### src/rtl/priority_enc_n_seq_v.sv
// Registered N-bit priority serialiser: loads a request vector and emits the index of each set bit, one per handshake.
// Build option: define PRIO_ENC_LSB_FIRST_EN to emit the lowest index first instead of the highest.
module priority_enc_n_seq_v #(
    parameter int N     = 8,
    parameter int OUT_W = 3
) (
    input  logic             i_clk,
    input  logic             i_rst_n,
    input  logic [N-1:0]     i_code,
    input  logic             i_load,
    output logic             o_ready,
    output logic [OUT_W-1:0] o_code,
    output logic             o_valid,
    input  logic             i_ready,
    output logic             o_last,
    output logic             o_empty
);

    // state  | meaning
    // IDLE   | no pending bits, o_ready=1, accepts i_load
    // SCAN   | presenting pending bits one per transfer
    localparam logic [0:0] S_IDLE = 1'b0;
    localparam logic [0:0] S_SCAN = 1'b1;

    logic [0:0]       r_state;
    logic [N-1:0]     r_pending;
    logic [OUT_W-1:0] r_code;
    logic             r_valid;
    logic             r_last;
    logic             r_empty;
    logic             r_ready;
    logic [N-1:0]     w_remain;

    function automatic logic [OUT_W-1:0] f_pick(input logic [N-1:0] v);
        logic [OUT_W-1:0] idx;
        idx = '0;
`ifdef PRIO_ENC_LSB_FIRST_EN
        for (int i = N - 1; i >= 0; i--) begin
            if (v[i]) idx = OUT_W'(i);
        end
`else
        for (int i = 0; i < N; i++) begin
            if (v[i]) idx = OUT_W'(i);
        end
`endif
        return idx;
    endfunction

    function automatic logic f_single(input logic [N-1:0] v);
        return (v != '0) && ((v & (v - N'(1))) == '0);
    endfunction

    // Pending vector with the currently presented bit removed
    always_comb begin
        w_remain         = r_pending;
        w_remain[r_code] = 1'b0;
    end

    always_ff @(posedge i_clk) begin
        if (!i_rst_n) begin
            r_state   <= S_IDLE;
            r_pending <= '0;
            r_code    <= '0;
            r_valid   <= 1'b0;
            r_last    <= 1'b0;
            r_empty   <= 1'b0;
            r_ready   <= 1'b1;
        end else begin
            r_empty <= 1'b0;
            case (r_state)
                S_IDLE: begin
                    if (i_load) begin
                        if (i_code == '0) begin
                            r_empty <= 1'b1;
                        end else begin
                            r_pending <= i_code;
                            r_code    <= f_pick(i_code);
                            r_last    <= f_single(i_code);
                            r_valid   <= 1'b1;
                            r_ready   <= 1'b0;
                            r_state   <= S_SCAN;
                        end
                    end
                end
                S_SCAN: begin
                    if (r_valid && i_ready) begin
                        if (r_last) begin
                            r_pending <= '0;
                            r_valid   <= 1'b0;
                            r_last    <= 1'b0;
                            r_ready   <= 1'b1;
                            r_state   <= S_IDLE;
                        end else begin
                            r_pending <= w_remain;
                            r_code    <= f_pick(w_remain);
                            r_last    <= f_single(w_remain);
                        end
                    end
                end
                default: begin
                    r_state <= S_IDLE;
                    r_ready <= 1'b1;
                end
            endcase
        end
    end

    assign o_ready = r_ready;
    assign o_code  = r_code;
    assign o_valid = r_valid;
    assign o_last  = r_last;
    assign o_empty = r_empty;

endmodule

### config.mk
export PLATFORM = asap7
export DESIGN_NAME = priority_enc_n_seq_v
export DESIGN_NICKNAME = d
export VERILOG_FILES = /design/src/rtl/priority_enc_n_seq_v.sv
export SDC_FILE = /design/constraint.sdc
export NUM_CORES = 1
export LEC_CHECK = 0
export BUFFER_PORTS_ARGS = -buffer_cell BUFx2_ASAP7_75t_R
export CAP_MARGIN = 5
export CORE_ASPECT_RATIO = 1.4
export CORE_MARGIN = 1.5
export CORE_UTILIZATION = 52
export CORNER = WC
export DETAILED_ROUTE_END_ITERATION = 10
export GPL_TIMING_DRIVEN = 0
export PLACE_DENSITY = 0.75
export SLEW_MARGIN = 25
export SYNTH_ARGS = -nofsm -noshare
export SYNTH_HDL_FRONTEND = slang
export SYNTH_SLANG_ARGS = --single-unit
export TNS_END_PERCENT = 100
### constraint.sdc
# times in ps, capacitances in fF
create_clock -name i_clk -period 407 [get_ports i_clk]
set_input_delay 61.05 -clock i_clk [delete_from_list [all_inputs] [get_ports i_clk]]
set_output_delay 61.05 -clock i_clk [all_outputs]
set_load 5 [all_outputs]
[Word level (Yosys, flattened, before mapping)]
Cells that the tools add are included.
Cells by class
  eq/ne operators: 5
  multiplexer cells: 47
  reduce and logical (&&, ||, !) cells: 13
  $lt $le $gt $ge: 2
  add/sub/neg operators: 2
  bitwise logic cells: 7
Operator list (number)
  $mux 3: 16
  $mux 8: 4
  $and 8x8->8: 3
  $logic_not 8->1: 3
  $mux 1: 20
  $pmux 8 s2: 1
  $reduce_bool 8->1: 2
  $sub 8x1->8 const B: 2
  $not 8->8: 1
  $pmux 1 s2: 4
  $reduce_and 4->1: 2
  $ne 2x2->1 const B: 3
  $pmux 3 s2: 1
  $logic_and 1x1->1: 4
  $lt 3x4->1 const B: 1
  $ne 2x1->1 const B: 2
  $demux 1 s3: 1
  $ge 3x1->1 const B: 1
  $not 1->1: 3
  $reduce_and 3->1: 1
  $reduce_or 3->1: 1
Word-level totals
  register bits after elaboration: 16
  output and inout port bits: 7
  logic and storage cells: 83

[Depth between registers and ports, before layout]
Gate-level depths: netlist of run 1.
  word-level depth: 16
  mapped depth: 8

[Worst setup path after synthesis of run 1]
No wires, ideal clock.
  kind: flip-flop to flip-flop
  start: register r_code[1] (netlist: o_code[1])
  end: register r_code[0] (netlist: o_code[0])
  slack: -0.9 ps
  setup time: 7.9 ps
  stages on the path, launching flop included: 8
  arrival: 400.0 ps
  cell sequence: DFFHQNx1 > INVx2 > AND2x2 > OA33x2 > AO32x1 > AO32x1 > OA211x2 > BUFx6f
Between the ends
  word-level cells in the longest chain between the ends: 16
  elaborated cells on any way between the ends: 17
  those cells by class: order compare: 2; mux: 12; bitwise: 2; reduce/logical: 1
RTL lines
  start: declaration: line 27  | logic [OUT_W-1:0] r_code;
  start signal: assignment: line 77  | r_code <= f_pick(i_code);
  start signal: assignment: line 95  | r_code <= f_pick(w_remain);
  $lt 3x4->1 (implied by the code) / $ge 3x1->1 (equally long branches): line 56  | w_remain[r_code] = 1'b0;
  $logic_and 1x1->1 (implied by the code): line 56
  $mux 1 (implied by the code): line 56
  $demux 1 s3 *: line 56
  $not 8->8 (no line) *
  $and 8x8->8 (no line) *
  $mux 1: line 43  | if (v[i]) idx = OUT_W'(i);
  $mux 3 (5 in series): line 43
  $mux 3 *: line 43
  $mux 3 *: line 87  | if (r_last) begin
  $mux 3 *: line 86  | if (r_valid && i_ready) begin
  $pmux 3 s2 *: line 70  | case (r_state)
Mark *: on every way between the ends. The rest lies on a longest branch, timed or not. The select of a mux whose other input is x is not followed.
A chain may end at the register's enable or synchronous reset.

[Final worst setup path of run 1]
  start: register r_code[1] (netlist: o_code[1])
  end: register r_code[1] (netlist: o_code[1])
Between the ends
  word-level cells in the longest chain between the ends: 15
  elaborated cells on any way between the ends: 16
  those cells by class: order compare: 2; mux: 11; bitwise: 2; reduce/logical: 1
RTL lines (line)
  $lt 3x4->1 (implied by the code) / $ge 3x1->1 (equally long branches): 56
  $logic_and 1x1->1 (implied by the code): 56
  $mux 1 (implied by the code): 56
  $demux 1 s3 *: 56
  $not 8->8 (no line) *
  $and 8x8->8 (no line) *
  $mux 3 (5 in series): 43
  $mux 3 *: 43
  $mux 3 *: 87
  $mux 3 *: 86
  $pmux 3 s2 *: 70
Marks and branches as above.

==> results.py, run 1 <==
metrics = {
    "grt": {
        "grt_start_max_net_pins": 11,
        "grt_pass1_wl_um": 654,
        "grt_overflow": 0,
        "grt_pass1_vias": 1466,
        "grt_usage_pct": 5.96,
    },
    "critical_path": {
        "critPathSlowestCell": "DFFHQNx1",
        "cp-start-kind": "flop",
        "crit_required_ps": 455,
        "worstPathArrival_ps": 453,
        "crit_path_end_kind": "flop",
        "r2r_setup_slack_ps": 2,
        "crit_chain": "BUFx4f, NOR2x1, AO21x1, AO21x1, OA211x2, OR3x1, AOI21x1",
        "worstPathMaxFanout": 10,
        "path_class": "flop to flop",
        "slowest_delay_ps": 92,
        "cp_common_cell": "AO21x1",
    },
    "clock_tree": {
        "clock_latency_ps": 67,
        "htreeDepth": 1,
        "cts_max_path_buffers": 2,
        "root_buffer": "BUFx2",
        "clk_pin_slew_ps": 45,
        "cts_buffers": 3,
        "clock-sinks": 16,
        "cts_tree": "done",
    },
    "drt": {
        "via_count": 1599,
        "wl_per_cell_um": 1.65,
        "ant_nets": 0,
        "remaining_drc_errors": 0,
        "drtPass1Iterations": 4,
        "viasPerCell": 6.61,
        "drtIter0Drc": 62,
        "routed_wl_um": 400,
    },
    "power_and_ir_drop": {
        "p_seq_share_pct": 36.9,
        "combPwrFrac_pct": 44.8,
        "p_sw_share_pct": 35.1,
        "vdd_drop_max_uv": 2070,
        "switching_power_uw": 41.5,
        "leakage_uw": 0.270,
        "p_per_area_nw_per_um2": 5210,
        "p_int_uw": 76.5,
        "p_clk_share_pct": 18.3,
    },
    "logic_synthesis": {
        "netlist_area_um2": 19.1,
        "avgSynthCellArea_um2": 0.117,
        "yosysUniqueCellTypes": 32,
        "syn_nets": 176,
        "synth_cells": 164,
        "synth_warnings": 1,
        "synth_seq_cells": 16,
        "synth_seq_area_share_pct": 24.4,
    },
    "floorplan": {
        "dieHeight_um": 10.2,
        "core_um2": 35.6,
        "row_count": 26,
        "initial_core_util_pct": 53.7,
        "dieWidth_um": 8.13,
        "io_pins": 19,
        "die_area_um2": 82.7,
    },
    "layout": {
        "drive_gt1_share_pct": 40.0,
        "ff_latch_area_um2": 4.67,
        "nNetsFinal": 203,
        "multi_input_area_um2": 11.8,
        "diodes": 0,
        "area_growth_pct": 18.4,
        "n_fill_cell": 213,
    },
    "placement": {
        "port_buffers": 18,
        "hpwl_um": 321,
        "post-place-ws_ps": -28.8,
        "place_congestion": 0.549,
    },
    "flow_run": {
        "drv_cap": 0,
    },
    "sta": {
        "maxSlewViolCount": 0,
        "rsz0062_at_grt": "true",
        "skew_ps": 6.65,
        "setup_viol": 0,
        "min_period_over_period_pct": 99.6,
        "fin_setup_tns_ps": 0,
        "timing_worst_slew_pin_value_ps": 100,
        "finalHoldViolCount": 0,
        "max_freq_mhz": 2470,
        "post-route-min-period_ps": 405,
        "fin_ws_ps": 1.75,
        "slew_headroom_pct": 68.6,
    },
    "min_path": {
        "hp-class": "primary input to flop",
    },
    "run_status": {
        "status": "finished, final reports clean",
    },
}
## cells in the final DEF, fill, tap and decap left out, types with 2 or more instances in the layout
| cell | count |
|---|---|
| AND2x2 | 9 |
| AND3x1 | 5 |
| AO21x1 | 20 |
| AO221x1 | 2 |
| AO32x1 | 8 |
| AOI21x1 | 6 |
| BUFx2 | 26 |
| BUFx4f | 2 |
| BUFx6f | 9 |
| DFFHQNx1 | 16 |
| INVx1 | 19 |
| NAND2x1 | 9 |
| NOR2x1 | 5 |
| OA211x2 | 8 |
| OA21x2 | 8 |
| OAI21x1 | 5 |
| OR2x2 | 5 |
| OR3x1 | 7 |
| OR4x1 | 7 |
## registers in the layout, indices dropped and copies added, names as in the netlist
| signal | cells |
|---|---|
| o_code | 3 |
| o_empty | 1 |
| o_last | 1 |
| o_ready | 1 |
| o_valid | 1 |
| r_pending | 8 |
| r_state | 1 |
## cells in the mapped netlist
master | instances | area share (%)
OA33x2 | 1 | 0.76
OR2x2 | 5 | 2.3
AND2x2 | 9 | 4.1
BUFx2 | 2 | 0.76
AO22x1 | 1 | 0.69
MAJx2 | 1 | 0.69
BUFx4f | 1 | 0.61
OA211x2 | 8 | 4.9
NAND2x1 | 9 | 4.1
AND4x1 | 1 | 0.53
AO31x2 | 1 | 1.2
INVx5 | 1 | 0.53
OA221x2 | 1 | 1.2
AO221x1 | 2 | 1.5
AO32x1 | 8 | 4.9
INVx4 | 1 | 0.46
AOI22x1 | 1 | 0.76
AND3x1 | 5 | 2.3
NAND3x1 | 1 | 0.84
INVx2 | 1 | 0.30
NOR2x1 | 5 | 2.3
BUFx6f | 9 | 6.9
AND2x4 | 1 | 0.76
XNOR2x1 | 1 | 0.91
AO21x1 | 20 | 9.1
AOI21x1 | 6 | 3.7
OA21x2 | 8 | 4.3
DFFHQNx1 | 16 | 24
OAI21x1 | 5 | 3.0
OR3x1 | 7 | 3.2
OR4x1 | 7 | 3.7
INVx1 | 19 | 4.3
## power groups by stage
stage	clock network (uW)	registers, uW	logic, uW
floorplan	0	45.0	43.0
global placement	0	45.3	50.6
detailed placement	0	45.4	51.0
CTS	21.5	43.6	52.0
global route	22.8	43.8	55.1
finish	21.7	43.6	53.0
## stage by stage
step	hold slack, ps	area, um^2	power, uW	cells	utilization [%]
2_1_floorplan	92.1	19.1	88.0	164	-
3_3_place_gp	96.5	22.0	96.0	234	61.7
3_5_place_dp	100	22.0	96.4	234	61.7
4_1_cts	42.6	22.5	117	240	63.1
5_1_grt	41.5	22.7	122	242	63.6
6_report	41.6	22.7	118	242	63.6
## critical path, delay by kind of cell, from the launching register on
family / cells / cell delay [ps]
AOI/OAI and AO/OA: 4 / 171
DFF: 1 / 92
and+or+nand+nor: 2 / 81
buffers and inverters: 1 / 44
## routing by layer
| metal | GRT usage, % | wire length, um | part of all wire [%] | vias up |
|---|---|---|---|---|
| M4 | 1.77 | 45 | 11 | 11 |
| M7 | 0 | 0 | 0 | - |
| M6 | 0 | 0 | 0 | 0 |
| M2 | 12.0 | 135 | 34 | 828 |
| M3 | 13.0 | 205 | 51 | 125 |
| M5 | 1.89 | 13 | 3.3 | 0 |
| M1 | - | - | - | 635 |
## area by class of cell
type	instances	share of cell area, %
Clock buffer	4	1.48
Inverter	22	5.02
Sequential cell	16	20.6
Tap cell	52	6.69
Buffer	12	6.95
Multi-Input combinational cell	114	52.2
Timing Repair Buffer	22	7.14
## cell families (layout without fill, tap and decap cells)
logic type | after synthesis | after routing | synth area share, %
AO/OA/AOI/OAI | 62 | 62 | 36.0
AND/OR/NAND/NOR | 50 | 50 | 24.1
buffers and inverters | 34 | 60 | 13.9
flip-flops | 16 | 16 | 24.4
adder cells (fa/ha/maj) | 1 | 1 | 0.685
XOR/XNOR | 1 | 1 | 0.914
## final timing paths
check                                from        end  depth (start not counted)
worst max register to register  o_code[1]  o_code[1]                          7
worst min register to register    o_valid    o_valid                          2
worst max-delay path            o_code[1]  o_code[1]                          7
worst min-delay path              i_ready    r_state                          4
## timing repair
action,CTS,global route
cloned,0,0
resized for setup,0,4
pin swaps,0,4
setup endpoints to repair,4,3
setup buffers,2,2
hold buffers,0,0
(Power assumes the default switching activity.)
==> inputs of run 2 (changes only) <==
- CORE_MARGIN: 1.5 -> unset
==> run 2 against run 1 <==
Net effect:
- sequential cell count unchanged
- sequential power about the same
- largest power group unchanged
- core utilization about the same
- clock skew rose by 0.058 ps
- total power fell by 0.36%
- critical path type unchanged
- global-route usage rose by 1.5 points
==> results.py, run 2 (same netlist as run 1, synthesis figures left out) <==
metrics = {
    "run_status": {
        "status": "finished, final reports clean",
    },
    "drt": {
        "viasPerCell": 6.50,
        "ant_nets": 0,
        "drtPass1Iterations": 3,
        "routed.top_layer": "M5",
        "via_count": 1566,
        "wl_m3_um": 201,
        "m4WireLength_um": 32,
        "drtIter0Drc": 40,
        "wl_m2_um": 135,
        "remaining_drc_errors": 0,
        "routed_wl_um": 379,
        "wl_per_cell_um": 1.57,
    },
    "critical_path": {
        "crit_path_end_kind": "flop",
        "r2r_setup_slack_ps": 7,
        "r2r_start": "o_code[1]",
        "worstPathArrival_ps": 468,
        "path_class": "flop to flop",
        "endpoint": "o_last",
        "worstPathMaxFanout": 6,
        "r2r-end": "o_last",
        "cp-start-kind": "flop",
        "crit_required_ps": 475,
        "startpoint": "o_code[1]",
        "reg2reg_depth": 7,
    },
    "floorplan": {
        "dieHeight_um": 9.18,
        "row_count": 26,
        "die_area_um2": 65.4,
        "initial_core_util_pct": 53.7,
        "core_um2": 35.6,
        "io_pins": 19,
        "dieWidth_um": 7.13,
    },
    "clock_tree": {
        "clock-sinks": 16,
        "cts_buffers": 3,
        "root_buffer": "BUFx2",
        "cts_tree": "done",
        "holdBufCountCts": 0,
        "cts_max_path_buffers": 2,
        "clock_latency_ps": 66,
        "clk_pin_slew_ps": 44,
        "htreeDepth": 1,
    },
    "sta": {
        "fin_setup_tns_ps": 0,
        "maxSlewViolCount": 0,
        "skew_ps": 6.71,
        "holdWs_ps": 41.1,
        "min_period_over_period_pct": 98.3,
        "finalHoldViolCount": 0,
        "slew_headroom_pct": 68.6,
        "rsz0062_at_grt": "true",
        "timing_worst_slew_pin_value_ps": 101,
        "setup_viol": 0,
        "post-route-min-period_ps": 400,
        "max_freq_mhz": 2500,
    },
    "grt": {
        "grt_overflow": 0,
        "grt_usage_pct": 7.49,
        "grt_pass1_wl_um": 648,
        "grt_pass1_vias": 1508,
        "grt_start_max_net_pins": 11,
    },
    "min_path": {
        "hp-class": "primary input to flop",
    },
    "layout": {
        "drive_gt1_share_pct": 40.7,
        "top_register": "r_pending",
        "layout_commonest_cell": "BUFx2",
        "largest_reg_flops": 8,
        "nNetsFinal": 202,
        "n_fill_cell": 204,
        "final_cell_mix": "BUFx2 (26), INVx1 (19), AO21x1 (19)",
        "ff_latch_area_um2": 4.67,
        "diodes": 0,
        "multi_input_area_um2": 12.0,
        "area_growth_pct": 18.4,
    },
    "flow_run": {
        "drv_cap": 0,
    },
    "placement": {
        "place_congestion": 0.537,
        "hpwl_um": 303,
        "port_buffers": 18,
    },
    "power_and_ir_drop": {
        "vdd_drop_max_uv": 2690,
        "p_per_area_nw_per_um2": 5200,
        "leakage_uw": 0.269,
    },
}
==> run 2: changes by cell type in the layout (fill, tap and decap cells not counted), sizes merged <==
cell  delta
BUF      -1
==> run 2: through the flow <==
stage / area, um^2 / cells / total power, uW / utilization, % / worst slack, ps
after floorplan: 19.1 / 164 / 88.0 / - / -0.905
after global placement: 22.0 / 234 / 95.9 / 61.7 / -24.1
after detailed placement: 22.0 / 234 / 96.3 / 61.7 / -29.1
after CTS: 22.5 / 240 / 117 / 63.1 / -4.65
after global routing: 22.7 / 241 / 122 / 63.6 / -0.242
final: 22.7 / 241 / 118 / 63.6 / 7.05
==> run 2: per-layer routing <==
layer  GRT usage (%)  up-vias
M1                 -      634
M2              15.9      831
M3              16.1       90
M4              1.62       11
M5              2.13        0
M6                 0        0
M7                 0        -
==> run 2: cell type report <==
type | count | share of cell area, %
sequential | 16 | 20.6
clock buffer | 4 | 1.48
buffer | 11 | 6.44
tap | 52 | 6.69
multi-input combinational | 114 | 52.8
timing repair buffer | 22 | 7.14
inverter | 22 | 4.89
==> run 2: where the power goes <==
group	internal, uW	leakage, uW	switching (uW)
registers	40.7	0.0446	3.07
clock network	9.40	0.00471	12.0
logic	26.3	0.220	26.0
total	76.4	0.269	41.1
==> run 2: worst min-delay path by stage <==
stage             from  endpoint  slack (ps)  cells after the start
5_1_grt        i_ready   r_state          39                      4
6_report       i_ready   r_state          41                      4
4_1_cts        i_ready   r_state          40                      4
3_3_place_gp   o_valid   o_valid          97                      2
3_5_place_dp   o_valid   o_valid          99                      2
2_1_floorplan  i_ready   r_state          92                      3
==> run 2: timing repair <==
action,CTS,global route
pin swaps,1,9
resized for setup,1,5
setup buffers,2,2
endpoints found under the setup margin,4,4
==> run 2: critical path: stages (launching register included) <==
cell,delay [ps]
DFFHQNx1,99
BUFx3,42
INVx4,14
OR4x1,58
AO32x1,64
XNOR2x1,36
OA211x2,51
OA21x2,38
==> inputs of run 3 (changes only) <==
- SETUP_SLACK_MARGIN: unset -> 15.0
==> run 3 against run 2 <==
Net effect:
- final area rose by 1.7%
- final cell count grew 2.1%
- clock skew decreased by 2.0 ps
- non-clock buffer count grew 6
- sequential power about the same
- count of clock-buffer cells in the layout shrank 1
- sequential cell count did not move
- register-to-register slack improved by 5 ps
- combinational power grew 4.6%
- highest routed layer unchanged
==> results.py, run 3 (same netlist as run 1, synthesis figures left out) <==
metrics = {
    "placement": {
        "port_buffers": 18,
        "hpwl_um": 324,
        "place_congestion": 0.521,
    },
    "clock_tree": {
        "cts_tree": "done",
        "cts_buffers": 3,
        "root_buffer": "BUFx2",
        "htreeDepth": 1,
        "cts_max_path_buffers": 2,
        "holdBufCountCts": 0,
        "clk_pin_slew_ps": 42,
        "clock-sinks": 16,
        "clock_latency_ps": 63,
    },
    "power_and_ir_drop": {
        "switching_power_uw": 40.7,
        "p_clk_share_pct": 14.5,
        "vdd_drop_max_uv": 1790,
        "combPwrFrac_pct": 47.6,
        "p_sw_share_pct": 35.2,
        "p_int_uw": 74.5,
        "p_seq_share_pct": 37.8,
        "p_per_area_nw_per_um2": 5010,
        "leakage_uw": 0.278,
    },
    "layout": {
        "nNetsFinal": 208,
        "final_util_pct": 64.6,
        "drive_gt1_share_pct": 42.8,
        "diodes": 0,
        "largest_reg_flops": 8,
        "n_fill_cell": 207,
        "top_register": "r_pending",
        "area_growth_pct": 20.3,
        "final_cell_mix": "BUFx2 (30), INVx1 (19), AO21x1 (19)",
        "layout_commonest_cell": "BUFx2",
    },
    "drt": {
        "drtPass1Iterations": 4,
        "ant_nets": 0,
        "wl_per_cell_um": 1.62,
        "via_count": 1575,
        "remaining_drc_errors": 0,
        "routed_wl_um": 399,
        "drtIter0Drc": 30,
        "viasPerCell": 6.40,
    },
    "grt": {
        "grt_pass1_wl_um": 667,
        "grt_usage_pct": 7.77,
        "grt_pass1_vias": 1541,
        "grt_start_max_net_pins": 11,
        "grt_overflow": 0,
    },
    "floorplan": {
        "dieHeight_um": 9.18,
        "initial_core_util_pct": 53.7,
        "dieWidth_um": 7.13,
        "core_um2": 35.6,
        "row_count": 26,
        "die_area_um2": 65.4,
        "io_pins": 19,
    },
    "sta": {
        "maxSlewViolCount": 0,
        "timing_worst_slew_pin_value_ps": 88.9,
        "rsz0062_at_grt": "true",
        "finalHoldViolCount": 0,
        "post-route-min-period_ps": 394,
        "max_freq_mhz": 2540,
        "fin_setup_tns_ps": 0,
        "skew_ps": 4.67,
        "setup_viol": 0,
        "slew_headroom_pct": 72.2,
        "min_period_over_period_pct": 96.9,
    },
    "flow_run": {
        "drv_cap": 0,
    },
    "min_path": {
        "hp-class": "primary input to flop",
    },
    "critical_path": {
        "worstPathArrival_ps": 440,
        "cp-start-kind": "flop",
        "path_class": "flop to flop",
        "crit_required_ps": 453,
        "crit_path_end_kind": "flop",
        "worstPathMaxFanout": 9,
    },
    "run_status": {
        "status": "finished, final reports clean",
    },
}
-- run 3: timing repair --
| item | 4_1_cts | 5_1_grt |
|---|---|---|
| endpoints found under the setup margin | 4 | 7 |
| pin swaps | 6 | 0 |
| setup buffers | 9 | 1 |
| gates resized for setup | 2 | 2 |
-- run 3: stage by stage --
stage                     hold WS (ps)  setup slack [ps]  area (um^2)  power, uW  instances
after floorplan                   92.1              9.26         19.2       88.5        164
after global placement            97.8             -23.1         22.1       96.6        234
after detailed placement           102             -29.7         22.1       97.1        234
after CTS                         43.5              9.70         22.9        115        245
after global routing              44.1              5.12         23.0        119        246
final                             44.9              12.5         23.0        116        246
-- run 3: area by class of cell --
cell class / count / area (um^2) / area share (%)
buffer: 11 / 1.46 / 6.33
clock buffer: 3 / 0.219 / 0.949
inverter: 22 / 1.12 / 4.87
multi-input combinational: 114 / 11.9 / 51.7
sequential: 16 / 4.67 / 20.3
tap: 52 / 1.52 / 6.58
timing repair buffer: 28 / 2.14 / 9.30
-- run 3: final timing paths --
check	from	to	slack (ps)	cells past startpoint
hold / removal	i_ready	r_state	45	4
hold reg to reg	o_valid	o_valid	102	2
setup reg to reg	o_code[1]	o_code[1]	13	7
setup / recovery	o_code[1]	o_code[1]	13	7
-- run 3: critical path, cell delays in order (launching register included) --
cell      delay, ps
DFFHQNx1         96
BUFx6f           40
NOR2x2           21
AO21x2           48
AO21x1           42
OA211x2          58
OR3x1            50
AOI21x1          21
-- run 3: layer usage --
| metal | part of all wire, % | GRT usage (%) | vias to the layer above | routed length (um) |
|---|---|---|---|---|
| M1 | - | - | 644 | - |
| M2 | 33 | 15.1 | 823 | 130 |
| M3 | 55 | 17.5 | 96 | 221 |
| M4 | 8.8 | 1.81 | 12 | 35 |
| M5 | 3.0 | 2.51 | 0 | 12 |
| M6 | 0 | 0 | 0 | 0 |
| M7 | 0 | 0 | - | 0 |
-- run 3: power by group through the flow --
stage | Sequential, uW | Combinational, uW | Clock, uW
after floorplan | 45.0 | 43.4 | 0
after global placement | 45.4 | 51.2 | 0
after detailed placement | 45.4 | 51.6 | 0
after CTS | 43.7 | 54.5 | 17.1
after global routing | 43.9 | 57.1 | 18.1
final | 43.7 | 55.0 | 16.8
